==> src/rtl/uart_pkg.sv <==
// Shared UART definitions: FSM states, oversampling constants and divisor helper.
// The PARITY state only exists when UART_RX_PARITY_EN is defined.
package uart_pkg;

  localparam int unsigned OVERSAMPLE   = 16;
  localparam int unsigned START_SAMPLE = 7;
  localparam int unsigned BIT_SAMPLE   = 15;
  localparam int unsigned DATA_BITS    = 8;

  typedef enum logic [2:0] {
    IDLE,
    START,
    DATA,
`ifdef UART_RX_PARITY_EN
    PARITY,
`endif
    STOP,
    BREAK
  } rx_state_t;

  // Clocks per oversampling tick, rounded to nearest.
  function automatic int unsigned baud_div(input int unsigned clk_hz, input int unsigned baud);
    return (clk_hz + baud * (OVERSAMPLE / 2)) / (baud * OVERSAMPLE);
  endfunction

endpackage

==> src/rtl/uart_rx_unit_if.sv <==
// CPU-facing side of the UART receiver: held byte, status flags and read strobe.
interface uart_rx_unit_if;
  import uart_pkg::*;

  logic                 rd;
  logic [DATA_BITS-1:0] rx_data;
  logic                 rx_valid;
  logic                 frame_err;
  logic                 overrun;

  modport master (output rd, input rx_data, input rx_valid, input frame_err, input overrun);
  modport slave  (input rd, output rx_data, output rx_valid, output frame_err, output overrun);
endinterface

==> src/rtl/uart_baud_tick.sv <==
// Oversampling tick generator: one-clock pulse every DIV clocks while enabled,
// counter held at zero while disabled so ticks align to the enable edge.
module uart_baud_tick #(
  parameter int unsigned DIV = 2
) (
  input  logic clk,
  input  logic reset,
  input  logic en,
  output logic tick
);
  localparam int unsigned CW = (DIV > 1) ? $clog2(DIV) : 1;
  localparam logic [CW-1:0] LAST = CW'(DIV - 1);

  logic [CW-1:0] r_cnt;

  always_ff @(posedge clk or negedge reset) begin
    if (!reset) begin
      r_cnt <= '0;
    end else if (!en || r_cnt == LAST) begin
      r_cnt <= '0;
    end else begin
      r_cnt <= r_cnt + 1'b1;
    end
  end

  assign tick = en && (r_cnt == LAST);

endmodule

==> src/rtl/uart_rx_unit.sv <==
// UART receive front-end: 2-FF synchronizer, 16x oversampled 8N1 framing with
// start-glitch rejection, held byte with sticky error/overrun. UART_RX_PARITY_EN selects 8E1.
module uart_rx_unit
  import uart_pkg::*;
#(
  parameter int unsigned CLK_HZ = 50_000_000,
  parameter int unsigned BAUD   = 9600
) (
  input  logic           clk,
  input  logic           reset,
  input  logic           rx,
  uart_rx_unit_if.slave  cpu
);
  localparam int unsigned DIV = baud_div(CLK_HZ, BAUD);

  logic                 r_rx_meta;
  logic                 r_rx_s;
  rx_state_t            r_state;
  logic [3:0]           r_scnt;
  logic [2:0]           r_bitcnt;
  logic [DATA_BITS-1:0] r_shift;
  logic                 r_commit;
  logic                 r_par_bad;
  logic [DATA_BITS-1:0] r_rx_data;
  logic                 r_rx_valid;
  logic                 r_frame_err;
  logic                 r_overrun;
  logic                 w_tick;

  uart_baud_tick #(.DIV(DIV)) u_tick (
    .clk   (clk),
    .reset (reset),
    .en    (r_state != IDLE),
    .tick  (w_tick)
  );

  always_ff @(posedge clk or negedge reset) begin
    if (!reset) begin
      r_rx_meta   <= 1'b1;
      r_rx_s      <= 1'b1;
      r_state     <= IDLE;
      r_scnt      <= '0;
      r_bitcnt    <= '0;
      r_shift     <= '0;
      r_commit    <= 1'b0;
      r_par_bad   <= 1'b0;
      r_rx_data   <= '0;
      r_rx_valid  <= 1'b0;
      r_frame_err <= 1'b0;
      r_overrun   <= 1'b0;
    end else begin
      r_rx_meta <= rx;
      r_rx_s    <= r_rx_meta;
      r_commit  <= 1'b0;

      // Commit is one clock after the stop sample; a read in that same cycle
      // takes the new byte and clears the sticky flags instead of overrunning.
      if (r_commit) begin
        if (!r_rx_valid) begin
          r_rx_data  <= r_shift;
          r_rx_valid <= 1'b1;
        end else if (!cpu.rd) begin
          r_overrun <= 1'b1;
        end else begin
          r_rx_data   <= r_shift;
          r_frame_err <= 1'b0;
          r_overrun   <= 1'b0;
        end
      end else if (cpu.rd) begin
        r_rx_valid  <= 1'b0;
        r_frame_err <= 1'b0;
        r_overrun   <= 1'b0;
      end

      // Error sets below come after the read clear so a set always wins.
      case (r_state)
        IDLE: begin
          if (!r_rx_s) begin
            r_state <= START;
            r_scnt  <= '0;
          end
        end
        START: begin
          if (w_tick) begin
            if (r_scnt == 4'(START_SAMPLE)) begin
              r_scnt <= '0;
              if (!r_rx_s) begin
                r_state   <= DATA;
                r_bitcnt  <= '0;
                r_par_bad <= 1'b0;
              end else begin
                r_state <= IDLE;
              end
            end else begin
              r_scnt <= r_scnt + 1'b1;
            end
          end
        end
        DATA: begin
          if (w_tick) begin
            if (r_scnt == 4'(BIT_SAMPLE)) begin
              r_scnt   <= '0;
              r_shift  <= {r_rx_s, r_shift[DATA_BITS-1:1]};
              r_bitcnt <= r_bitcnt + 1'b1;
              if (r_bitcnt == 3'(DATA_BITS - 1)) begin
`ifdef UART_RX_PARITY_EN
                r_state <= PARITY;
`else
                r_state <= STOP;
`endif
              end
            end else begin
              r_scnt <= r_scnt + 1'b1;
            end
          end
        end
`ifdef UART_RX_PARITY_EN
        PARITY: begin
          if (w_tick) begin
            if (r_scnt == 4'(BIT_SAMPLE)) begin
              r_scnt  <= '0;
              r_state <= STOP;
              if (^{r_shift, r_rx_s}) begin
                r_frame_err <= 1'b1;
                r_par_bad   <= 1'b1;
              end
            end else begin
              r_scnt <= r_scnt + 1'b1;
            end
          end
        end
`endif
        STOP: begin
          if (w_tick) begin
            if (r_scnt == 4'(BIT_SAMPLE)) begin
              r_scnt <= '0;
              if (r_rx_s) begin
                r_commit <= !r_par_bad;
                r_state  <= IDLE;
              end else begin
                r_frame_err <= 1'b1;
                r_state     <= BREAK;
              end
            end else begin
              r_scnt <= r_scnt + 1'b1;
            end
          end
        end
        BREAK: begin
          if (r_rx_s) begin
            r_state <= IDLE;
          end
        end
        default: r_state <= IDLE;
      endcase
    end
  end

  assign cpu.rx_data   = r_rx_data;
  assign cpu.rx_valid  = r_rx_valid;
  assign cpu.frame_err = r_frame_err;
  assign cpu.overrun   = r_overrun;

endmodule

==> src/flat_wrapper.sv <==
// flat-port wrapper written by rule: the top's interface ports become plain ports
module uart_rx_unit_flat import uart_pkg::*;
#(
  parameter int unsigned CLK_HZ = 50_000_000,
  parameter int unsigned BAUD   = 9600
)
  (clk, reset, rx, cpu_rd, cpu_rx_data, cpu_rx_valid, cpu_frame_err, cpu_overrun);
  uart_rx_unit_if cpu_i ();
  input  logic clk;
  input  logic reset;
  input  logic rx;
  input wire logic [$bits(cpu_i.rd)-1:0] cpu_rd;
  output wire logic [$bits(cpu_i.rx_data)-1:0] cpu_rx_data;
  output wire logic [$bits(cpu_i.rx_valid)-1:0] cpu_rx_valid;
  output wire logic [$bits(cpu_i.frame_err)-1:0] cpu_frame_err;
  output wire logic [$bits(cpu_i.overrun)-1:0] cpu_overrun;
  assign cpu_i.rd = cpu_rd;
  assign cpu_rx_data = cpu_i.rx_data;
  assign cpu_rx_valid = cpu_i.rx_valid;
  assign cpu_frame_err = cpu_i.frame_err;
  assign cpu_overrun = cpu_i.overrun;
  uart_rx_unit #(.CLK_HZ(CLK_HZ), .BAUD(BAUD)) u_core (.clk(clk), .reset(reset), .rx(rx), .cpu(cpu_i));
endmodule
==> config.mk <==
export PLATFORM = ihp-sg13g2
export DESIGN_NAME = uart_rx_unit_flat
export DESIGN_NICKNAME = d
export VERILOG_FILES = /design/src/rtl/uart_pkg.sv /design/src/rtl/uart_rx_unit_if.sv /design/src/rtl/uart_baud_tick.sv /design/src/rtl/uart_rx_unit.sv /design/src/flat_wrapper.sv
export SDC_FILE = /design/constraint.sdc
export NUM_CORES = 1
export LEC_CHECK = 0
export BUFFER_PORTS_ARGS = -buffer_cell sg13g2_buf_2
export CELL_PAD_IN_SITES_DETAIL_PLACEMENT = 1
export CELL_PAD_IN_SITES_GLOBAL_PLACEMENT = 1
export CORE_UTILIZATION = 30
export CTS_BUF_LIST = sg13g2_buf_16
export CTS_CLUSTER_DIAMETER = 30
export DETAILED_ROUTE_END_ITERATION = 8
export GPL_ROUTABILITY_DRIVEN = 0
export GPL_TIMING_DRIVEN = 0
export PLACE_DENSITY = 0.56
export SETUP_SLACK_MARGIN = 0.02
export SYNTH_ARGS = -nofsm -noshare
export SYNTH_HDL_FRONTEND = slang
export SYNTH_SLANG_ARGS = --single-unit
==> constraint.sdc <==
create_clock -name clk -period 1.64 [get_ports clk]
set_input_delay 0.082 -clock clk [delete_from_list [all_inputs] [get_ports clk]]
set_output_delay 0.082 -clock clk [all_outputs]
set_load 0.03 [all_outputs]
==> impl_metrics.json, run 1 <==
{
  "holdBufCountCts": 0,
  "worstPathRequired_ns": 1.68,
  "max-cap-violations": 0,
  "areaGrowthSynthToFinish_pct": 18.88,
  "worst_pin_slew_ns": 0.3222,
  "antenna_found_initial": 0,
  "switching_share": 0.1736,
  "wl_per_cell_um": 25.17,
  "cts_buffers": 9,
  "drv_fanout": 0,
  "grt_pass1_wl_um": 9374,
  "cp_max_fo": 8,
  "share_seq_of_total_power": 0.518,
  "wl_um": 5637,
  "num_vias": 1371,
  "syn_nets": 186,
  "ctsRootBufferMaster": "buf_16",
  "p_clk_frac": 0.391,
  "ios": 15,
  "fin_crit_sh": 0.8911,
  "final_antenna_net_count": 0,
  "die_x_um": 143.1,
  "std_cell_rows": 28,
  "io_buffer_count": 14,
  "power_density_nw_per_um2": 699.2,
  "r2r_cells": 7,
  "holdWs_ns": 0.03298,
  "period_needed_ns": 1.461,
  "vias_per_cell": 6.121,
  "ys_types": 30,
  "rsz0062_at_grt": "false",
  "wl_metal4_um": 18,
  "grt_start_max_net_pins": 9,
  "drc_errors": 0,
  "cp-end-kind": "flip-flop",
  "cts_tree": "built",
  "drtIter0Drc": 30,
  "critPathLaunchType": "flip-flop",
  "core-area_um2": 11380,
  "cts-resized-gates": 0,
  "regToRegStartpoint": "u_core.u_tick.r_cnt[0]$_DFF_PN0_",
  "pwr-share-comb": 0.091,
  "max_slew_margin": 0.8715,
  "ys_ff_latch": 41,
  "layout_setup_ws_ns": 0.1787,
  "drt_first_pass_iters": 3,
  "crit_type": "flip-flop to flip-flop",
  "post-place-ws_ns": 0.09032,
  "cpMaxStageDelayCell": "dfrbpq_1",
  "die_h_um": 143.1,
  "cts.sinks": 41,
  "setup_viol": 0,
  "min_from": "rx",
  "cts_setup_buffers": 0,
  "critPathMaxStageDelay_ns": 0.22,
  "reg2reg_to": "u_core.r_shift[6]$_DFFE_PN0P_",
  "nWellTaps": 0,
  "skew_ns": 0.004288,
  "max_freq_ghz": 0.6843,
  "vdd_drop_max_v": 0.01289,
  "antennaDiodeCount": 0,
  "synth_warnings": 1,
  "power.switching_uw": 506.1,
  "tns_ns": 0,
  "grt_pass1_vias": 1531,
  "num-fill-cells": 777,
  "hold_path.class": "input port to flip-flop",
  "ff2ff_setup_slack_ns": 0.18,
  "cts-htree-levels": 3,
  "grt_use_total": 0.04111,
  "yosysSeqAreaShare": 0.5727,
  "hold_depth": 2,
  "start_util": 0.3082,
  "clockBufferDepth": 2,
  "arrival_ns": 1.50,
  "hold_viol_final": 0,
  "grt_overflow": 0,
  "wl_metal2_um": 3189,
  "syn_inst": 182,
  "clock_latency_ns": 0.16,
  "status": "finished, final reports clean",
  "crit_chain": "nor2b_2, nand4_1, buf_4, buf_1, nor3_2, buf_2, mux2_1",
  "drive_gt1_frac": 0.1384,
  "die_area_um2": 20480,
  "metal3_length_um": 2430,
  "dpl.hpwl_um": 4079,
  "synth_area_um2": 3507,
  "final_nets": 223,
  "maxSlewViolCount": 0,
  "path_clk_slew_ns": 0.02,
  "cellLeakagePower_uw": 0.4585,
  "whs_endpoint": "u_core.r_rx_meta$_DFF_PN1_",
  "syn_avg_cell_area_um2": 19.27,
  "internal-power_uw": 2409
}
==> metal layers <==
layer	GRT usage	part of all wire	vias to the layer above
Metal5	0	0	-
Metal4	0	0.0032	0
Metal3	0.06559	0.43	4
Metal2	0.1031	0.57	622
Metal1	-	-	745
==> Yosys cell counts <==
library cell / count / area share
a22oi_1: 2 / 0.0062
buf_4: 1 / 0.0041
nand4_1: 3 / 0.0093
xnor2_1: 5 / 0.021
o21ai_1: 15 / 0.039
and3_1: 2 / 0.0072
nor3_1: 2 / 0.0052
dfrbpq_1: 41 / 0.57
nand3b_1: 3 / 0.011
buf_1: 2 / 0.0041
mux2_1: 17 / 0.088
a221oi_1: 2 / 0.0083
and4_1: 2 / 0.0083
inv_1: 10 / 0.016
and2_1: 4 / 0.010
a21o_1: 2 / 0.0072
nor2_1: 18 / 0.037
nor3_2: 2 / 0.0093
xor2_1: 4 / 0.017
a21oi_1: 8 / 0.021
nor2b_2: 2 / 0.0072
or4_1: 1 / 0.0041
or2_1: 2 / 0.0052
nand3_1: 5 / 0.013
nand2_1: 11 / 0.023
nor4_1: 3 / 0.0093
nor2b_1: 2 / 0.0052
buf_2: 1 / 0.0026
nand2b_1: 9 / 0.023
buf_8: 1 / 0.0067
==> critical path, delay by kind of cell (launching register included) <==
kind                   cells  cell delay (ns)
flip-flops                 1             0.22
multiplexers               1             0.18
AND/OR/NAND/NOR            3             0.47
buffers and inverters      3             0.47
==> state kept, by name, indices dropped and copies added (netlist names) <==
register,flops
u_core.r_rx_meta,1
u_core.u_tick.r_cnt,9
u_core.r_scnt,4
u_core.cpu.rx_data,8
u_core.cpu.rx_valid,1
u_core.cpu.frame_err,1
u_core.r_bitcnt,3
u_core.cpu.overrun,1
u_core.r_commit,1
u_core.r_state,3
u_core.r_shift,8
u_core.r_rx_s,1
==> worst max-delay path by stage <==
stage	cells after the start	to	startpoint	slack (ns)
6_report	7	u_core.r_shift[6]$_DFFE_PN0P_	u_core.u_tick.r_cnt[0]$_DFF_PN0_	0.18
5_1_grt	7	u_core.r_shift[6]$_DFFE_PN0P_	u_core.u_tick.r_cnt[0]$_DFF_PN0_	0.03
2_1_floorplan	5	u_core.r_shift[6]$_DFFE_PN0P_	u_core.u_tick.r_cnt[4]$_DFF_PN0_	0.47
3_5_place_dp	7	u_core.r_shift[6]$_DFFE_PN0P_	u_core.u_tick.r_cnt[0]$_DFF_PN0_	0.09
3_3_place_gp	5	u_core.r_shift[2]$_DFFE_PN0P_	u_core.u_tick.r_cnt[0]$_DFF_PN0_	0.26
4_1_cts	7	u_core.r_shift[0]$_DFFE_PN0P_	u_core.u_tick.r_cnt[0]$_DFF_PN0_	0.07
==> logic make-up after synthesis <==
kind of cell	after synthesis	share of synthesized area
AO/OA/AOI/OAI	29	0.08120
flip-flops	41	0.5727
AND/OR/NAND/NOR	71	0.1878
multiplexers	17	0.08795
buffers and inverters	15	0.03311
XOR/XNOR	9	0.03725
==> layout make-up <==
class,instances,area (µm²),share of cell area
clock inverter,7,38.10,0.009138
clock buffer,9,408.2,0.09791
sequential,41,2009,0.4817
timing repair buffer,26,215.9,0.05178
multi-input combinational,126,1383,0.3316
buffer,5,61.69,0.01480
inverter,10,54.43,0.01305
==> power groups by stage <==
stage | Clock, µW | Combinational [µW] | Sequential, µW
after floorplan | 0 | 207 | 1510
after global placement | 0 | 254 | 1520
after detailed placement | 0 | 266 | 1520
after CTS | 1170 | 267 | 1510
after global routing | 1200 | 297 | 1520
final | 1140 | 264 | 1510
==> cell usage in the layout (no fill, tap or decap), drive strengths merged, types with 5 or more instances in the layout <==
cell    Yosys  final
inv        10     17
dfrbpq     41     41
xnor2       5      5
a21oi       8      8
nor2       18     18
o21ai      15     15
mux2       17     17
buf         5     40
nand3       5      5
nand2b      9      9
nand2      11     11
==> metrics by stage <==
step / cell area [µm²] / util / cells / total power, µW
3_3_place_gp: 3634 / 0.3194 / 196 / 1777
2_1_floorplan: 3507 / - / 182 / 1717
5_1_grt: 4169 / 0.3664 / 224 / 3014
3_5_place_dp: 3721 / 0.3270 / 208 / 1789
4_1_cts: 4168 / 0.3662 / 224 / 2947
6_report: 4169 / 0.3664 / 224 / 2915
(Power assumes the default switching activity.)
==> run 2: changes to the inputs <==
--- a/config.mk
+++ b/config.mk
@@ -8,6 +8,7 @@
 export BUFFER_PORTS_ARGS = -buffer_cell sg13g2_buf_2
 export CELL_PAD_IN_SITES_DETAIL_PLACEMENT = 1
 export CELL_PAD_IN_SITES_GLOBAL_PLACEMENT = 1
+export CORE_ASPECT_RATIO = 1.2
 export CORE_UTILIZATION = 30
 export CTS_BUF_LIST = sg13g2_buf_16
 export CTS_CLUSTER_DIAMETER = 30
==> run 2 against run 1 <==
Against the previous run:
- sequential cell count unchanged
- via count up 1.1%
- sequential share of layout area down 0.084 points
- final cell count up 0.45%
- first-iteration DRC count up 93%
- critical path type unchanged
- largest cell class unchanged
- largest power group unchanged
==> impl_metrics.json, run 2 (same netlist as run 1, synthesis figures left out) <==
{
  "grt_pass1_wl_um": 9871,
  "max_slew_margin": 0.8732,
  "drive_gt1_frac": 0.1378,
  "grt_use_total": 0.04320,
  "regToRegStartpoint": "u_core.u_tick.r_cnt[0]$_DFF_PN0_",
  "largest_reg_flops": 9,
  "cts-htree-levels": 3,
  "std_cell_rows": 30,
  "tns_ns": 0,
  "drtIter0Drc": 58,
  "fin_area_um2": 4177,
  "worstSetupEndpoint": "u_core.r_shift[0]$_DFFE_PN0P_",
  "dpl.hpwl_um": 4268,
  "cp-startpoint": "u_core.u_tick.r_cnt[0]$_DFF_PN0_",
  "antennaDiodeCount": 0,
  "core-area_um2": 11160,
  "die_h_um": 153.4,
  "mostFrequentLayoutCells": "41 x dfrbpq_1, 18 x nor2_1, 17 x inv_1, 17 x mux2_1, 16 x buf_2",
  "cts_tree": "built",
  "worstPathRequired_ns": 1.68,
  "num_vias": 1386,
  "critPathLaunchType": "flip-flop",
  "crit_type": "flip-flop to flip-flop",
  "setup_viol": 0,
  "wl_um": 5852,
  "ctsRootBufferMaster": "buf_16",
  "final_nets": 224,
  "r2r_cells": 7,
  "max-cap-violations": 0,
  "grt_start_max_net_pins": 9,
  "io_buffer_count": 14,
  "cts_buffers": 9,
  "worst_pin_slew_ns": 0.3179,
  "placed_cell_area_um2": 3729,
  "die_area_um2": 20520,
  "final_common_cell": "dfrbpq_1",
  "clock_latency_ns": 0.16,
  "maxSlewViolCount": 0,
  "rsz0062_at_grt": "false",
  "ios": 15,
  "cellLeakagePower_uw": 0.4427,
  "power_density_nw_per_um2": 702.4,
  "wl_per_cell_um": 26.01,
  "path_clk_slew_ns": 0.02,
  "period_needed_ns": 1.453,
  "arrival_ns": 1.49,
  "start_util": 0.3143,
  "cp_max_fo": 8,
  "largest-register": "u_core.u_tick.r_cnt",
  "status": "finished, final reports clean",
  "min_from": "rx",
  "clockBufferDepth": 2,
  "cp-end-kind": "flip-flop",
  "cpMaxStageDelayCell": "dfrbpq_1",
  "critPathMaxStageDelay_ns": 0.22,
  "fin_crit_sh": 0.8859,
  "drt_first_pass_iters": 4,
  "hold_viol_final": 0,
  "nWellTaps": 0,
  "vias_per_cell": 6.160,
  "max_freq_ghz": 0.6883,
  "reg2reg_to": "u_core.r_shift[0]$_DFFE_PN0P_",
  "final_antenna_net_count": 0,
  "vdd_drop_max_v": 0.005017,
  "cts_setup_buffers": 0,
  "grt_pass1_vias": 1532,
  "die_x_um": 133.7,
  "drc_errors": 0,
  "areaGrowthSynthToFinish_pct": 19.09,
  "skew_ns": 0.001421,
  "hold_path.class": "input port to flip-flop",
  "ff2ff_setup_slack_ns": 0.19,
  "antenna_found_initial": 0,
  "crit_chain": "nor2b_2, nand4_1, buf_4, buf_1, nor3_2, buf_2, mux2_1",
  "grt_overflow": 0,
  "cts.sinks": 41,
  "drv_fanout": 0
}
run 2: cell count changes in the layout (fill, tap and decap cells not counted), sizes merged:
cell	change
buf	+1
run 2: worst min-delay path by stage:
stage	cells past startpoint	end
after floorplan	1	u_core.r_rx_meta$_DFF_PN1_
after global placement	0	u_core.r_rx_s$_DFF_PN1_
after detailed placement	0	u_core.r_rx_s$_DFF_PN1_
after CTS	2	u_core.r_rx_meta$_DFF_PN1_
after global routing	2	u_core.r_rx_meta$_DFF_PN1_
final	2	u_core.r_rx_meta$_DFF_PN1_
run 2: layout make-up:
| class | instances | area [µm²] |
|---|---|---|
| buffer | 5 | 61.69 |
| clock buffer | 9 | 408.2 |
| clock inverter | 7 | 38.10 |
| fill | 764 | 6982 |
| inverter | 10 | 54.43 |
| multi-input combinational | 126 | 1383 |
| sequential | 41 | 2009 |
| timing repair buffer | 27 | 223.2 |
run 2: through the flow:
step | power, µW | util | setup WS, ns | hold slack (ns) | instances
6_report | 2934 | 0.3743 | 0.1870 | 0.02865 | 225
5_1_grt | 3050 | 0.3743 | 0.07719 | 0.02357 | 225
4_1_cts | 2961 | 0.3741 | 0.1069 | 0.01999 | 225
3_5_place_dp | 1791 | 0.3341 | 0.1164 | 0.1893 | 209
3_3_place_gp | 1777 | 0.3257 | 0.2673 | 0.1858 | 196
2_1_floorplan | 1717 | - | 0.4726 | 0.1328 | 182
run 2: timing repair:
item / CTS / global route
resized for setup: 0 / 1
hold buffers: 0 / 0
setup endpoints to repair: 0 / 5
run 2: critical path, delay by kind of cell (launching register included):
kind,cells,cell delay [ns]
buffers and inverters,3,0.46
flip-flops,1,0.22
multiplexers,1,0.19
AND/OR/NAND/NOR,3,0.46
run 2: report_power, final:
part / internal, µW / switching [µW]
Clock: 809 / 341
Sequential: 1460 / 53.5
Combinational: 140 / 130
run 2: layer usage:
metal	vias up	global-route usage	wire length [µm]	share of wire
Metal5	-	0	0	0
Metal4	0	0	18	0.0031
Metal3	8	0.06624	2465	0.42
Metal2	627	0.1114	3368	0.58
Metal1	751	-	-	-
==> run 3: changes to the inputs <==
--- a/config.mk
+++ b/config.mk
@@ -15,7 +15,7 @@
 export DETAILED_ROUTE_END_ITERATION = 8
 export GPL_ROUTABILITY_DRIVEN = 0
 export GPL_TIMING_DRIVEN = 0
-export PLACE_DENSITY = 0.56
+export PLACE_DENSITY = 0.58
 export SETUP_SLACK_MARGIN = 0.02
 export SYNTH_ARGS = -nofsm -noshare
 export SYNTH_HDL_FRONTEND = slang
==> constraint.sdc (replaced) <==
create_clock -name clk -period 1.2 [get_ports clk]
set_input_delay 0.06 -clock clk [delete_from_list [all_inputs] [get_ports clk]]
set_output_delay 0.06 -clock clk [all_outputs]
set_load 0.03 [all_outputs]
==> run 3 against run 2 <==
Against the previous run:
- the run now ends with negative setup slack unresolved
- global-route usage up 0.10 points
- die area is the same
- register-to-register slack got worse by 0.25 ns
- non-clock buffer count grew 30
- utilization up 3.4 points
- first-iteration DRC count increased by 59%
- wire length rose by 7.2%
- sequential share of layout area decreased by 3.7 points
- fmax rose by 15%
- combinational power up 100%
- critical path type unchanged
- critical endpoint unchanged
- largest power group unchanged
==> impl_metrics.json, run 3 (same netlist as run 1, synthesis figures left out) <==
{
  "drive_gt1_frac": 0.2000,
  "violations": "negative setup slack",
  "die_x_um": 133.7,
  "cp_max_fo": 8,
  "regToRegStartpoint": "u_core.u_tick.r_cnt[0]$_DFF_PN0_",
  "areaGrowthSynthToFinish_pct": 29.95,
  "largest_reg_flops": 9,
  "rsz0062_at_grt": "true",
  "status": "complete, but fails checks",
  "clock_latency_ns": 0.16,
  "start_util": 0.3143,
  "cts.sinks": 41,
  "fin_crit_sh": 1.049,
  "metal3_length_um": 2572,
  "arrival_ns": 1.30,
  "hold_path.class": "input port to flip-flop",
  "clockBufferDepth": 2,
  "final_antenna_net_count": 0,
  "final_common_cell": "buf_1",
  "mostFrequentLayoutCells": "38 x buf_1, 33 x dfrbpq_1",
  "power_density_nw_per_um2": 920.7,
  "dpl.hpwl_um": 4169,
  "reg2reg_to": "u_core.r_shift[0]$_DFFE_PN0P_",
  "drc_errors": 0,
  "drt_first_pass_iters": 4,
  "path_clk_slew_ns": 0.02,
  "layout_setup_ws_ns": -0.05909,
  "cts_buffers": 9,
  "num-fill-cells": 752,
  "critPathLaunchType": "flip-flop",
  "cellLeakagePower_uw": 0.4201,
  "cts_tree": "built",
  "final_util": 0.4085,
  "std_cell_rows": 30,
  "dp_cells": 208,
  "grt_pass1_vias": 1589,
  "io_buffer_count": 14,
  "cts-htree-levels": 3,
  "min_from": "rx",
  "largest-register": "u_core.u_tick.r_cnt",
  "setup_viol": 7,
  "ctsRootBufferMaster": "buf_16",
  "wl_metal2_um": 3688,
  "drv_fanout": 0,
  "ios": 15,
  "r2r_cells": 8,
  "grt_overflow": 0,
  "finalPower_uw": 4196,
  "vias_per_cell": 5.780,
  "cp-end-kind": "flip-flop",
  "worst_pin_slew_ns": 0.3127,
  "wl_per_cell_um": 24.60,
  "vdd_drop_max_v": 0.008264,
  "antenna_found_initial": 0,
  "max_slew_margin": 0.8753,
  "die_h_um": 153.4,
  "maxSlewViolCount": 0,
  "max-cap-violations": 0,
  "whs_endpoint": "u_core.r_rx_meta$_DFF_PN1_",
  "instances_no_fill": 255,
  "final_nets": 254,
  "core-area_um2": 11160,
  "worstPathRequired_ns": 1.24,
  "grt_pass1_wl_um": 10220,
  "antennaDiodeCount": 0,
  "wl_um": 6274,
  "nWellTaps": 0,
  "tns_ns": -0.3904,
  "wl_metal4_um": 13,
  "skew_ns": 0.001152,
  "grt_start_max_net_pins": 9,
  "ff2ff_setup_slack_ns": -0.06,
  "hold_depth": 2,
  "hold_viol_final": 0,
  "period_needed_ns": 1.259,
  "placed_cell_area_um2": 3721,
  "crit_type": "flip-flop to flip-flop",
  "max_freq_ghz": 0.7942,
  "num_vias": 1474,
  "drtIter0Drc": 92,
  "grt_use_total": 0.04423,
  "die_area_um2": 20520,
  "fin_area_um2": 4558
}
run 3: cell types whose count changed in the layout (fill, tap and decap cells not counted), sizes merged:
cell / delta
buf: +30
run 3: worst max-delay path by stage:
| stage | from | slack (ns) | cells past startpoint | to |
|---|---|---|---|---|
| final | u_core.u_tick.r_cnt[0]$_DFF_PN0_ | -0.06 | 8 | u_core.r_shift[0]$_DFFE_PN0P_ |
| after global routing | u_core.u_tick.r_cnt[0]$_DFF_PN0_ | -0.12 | 8 | u_core.r_shift[5]$_DFFE_PN0P_ |
| after CTS | u_core.u_tick.r_cnt[0]$_DFF_PN0_ | 0.02 | 7 | u_core.r_shift[5]$_DFFE_PN0P_ |
| after detailed placement | u_core.u_tick.r_cnt[0]$_DFF_PN0_ | -0.34 | 7 | u_core.r_shift[5]$_DFFE_PN0P_ |
| after global placement | u_core.u_tick.r_cnt[0]$_DFF_PN0_ | -0.16 | 5 | u_core.r_shift[5]$_DFFE_PN0P_ |
| after floorplan | u_core.u_tick.r_cnt[4]$_DFF_PN0_ | 0.03 | 5 | u_core.r_shift[6]$_DFFE_PN0P_ |
run 3: report_power, final:
group          switching (µW)  internal, µW  total (µW)
Clock                     465          1110        1570
Combinational             233           314         547
Sequential               66.3          2010        2080
run 3: metal layers:
metal | share of wire | vias up | global-route usage
Metal5 | 0 | - | 0
Metal4 | 0.0021 | 0 | 0
Metal3 | 0.41 | 4 | 0.06554
Metal2 | 0.59 | 661 | 0.1170
Metal1 | - | 809 | -
run 3: repair_timing:
item	CTS	global route
hold buffers	0	0
endpoints found under the setup margin	26	24
pin swaps	7	14
setup buffers	21	15
gates resized for setup	21	14
run 3: critical path, stage by stage, from the launching register on:
cell,delay (ns)
dfrbpq_2,0.18
nor2b_2,0.12
nand4_1,0.16
buf_1,0.10
buf_4,0.08
buf_8,0.08
nor3_2,0.13
buf_8,0.13
mux2_1,0.16
run 3: cell type report:
type | instances | area [µm²] | area share
clock buffer | 9 | 408.2 | 0.08957
clock inverter | 7 | 38.10 | 0.008360
multi-input combinational | 126 | 1404 | 0.3081
sequential | 41 | 2023 | 0.4439
timing repair buffer | 58 | 575.2 | 0.1262
inverter | 10 | 54.43 | 0.01194
buffer | 4 | 54.43 | 0.01194
run 3: metrics by stage:
step | hold WS, ns | setup slack [ns]
3_3_place_gp | 0.1693 | -0.1627
2_1_floorplan | 0.1108 | 0.03257
3_5_place_dp | 0.1731 | -0.3361
5_1_grt | 0.004810 | -0.1206
4_1_cts | 0.001725 | 0.02367
6_report | 0.008060 | -0.05909
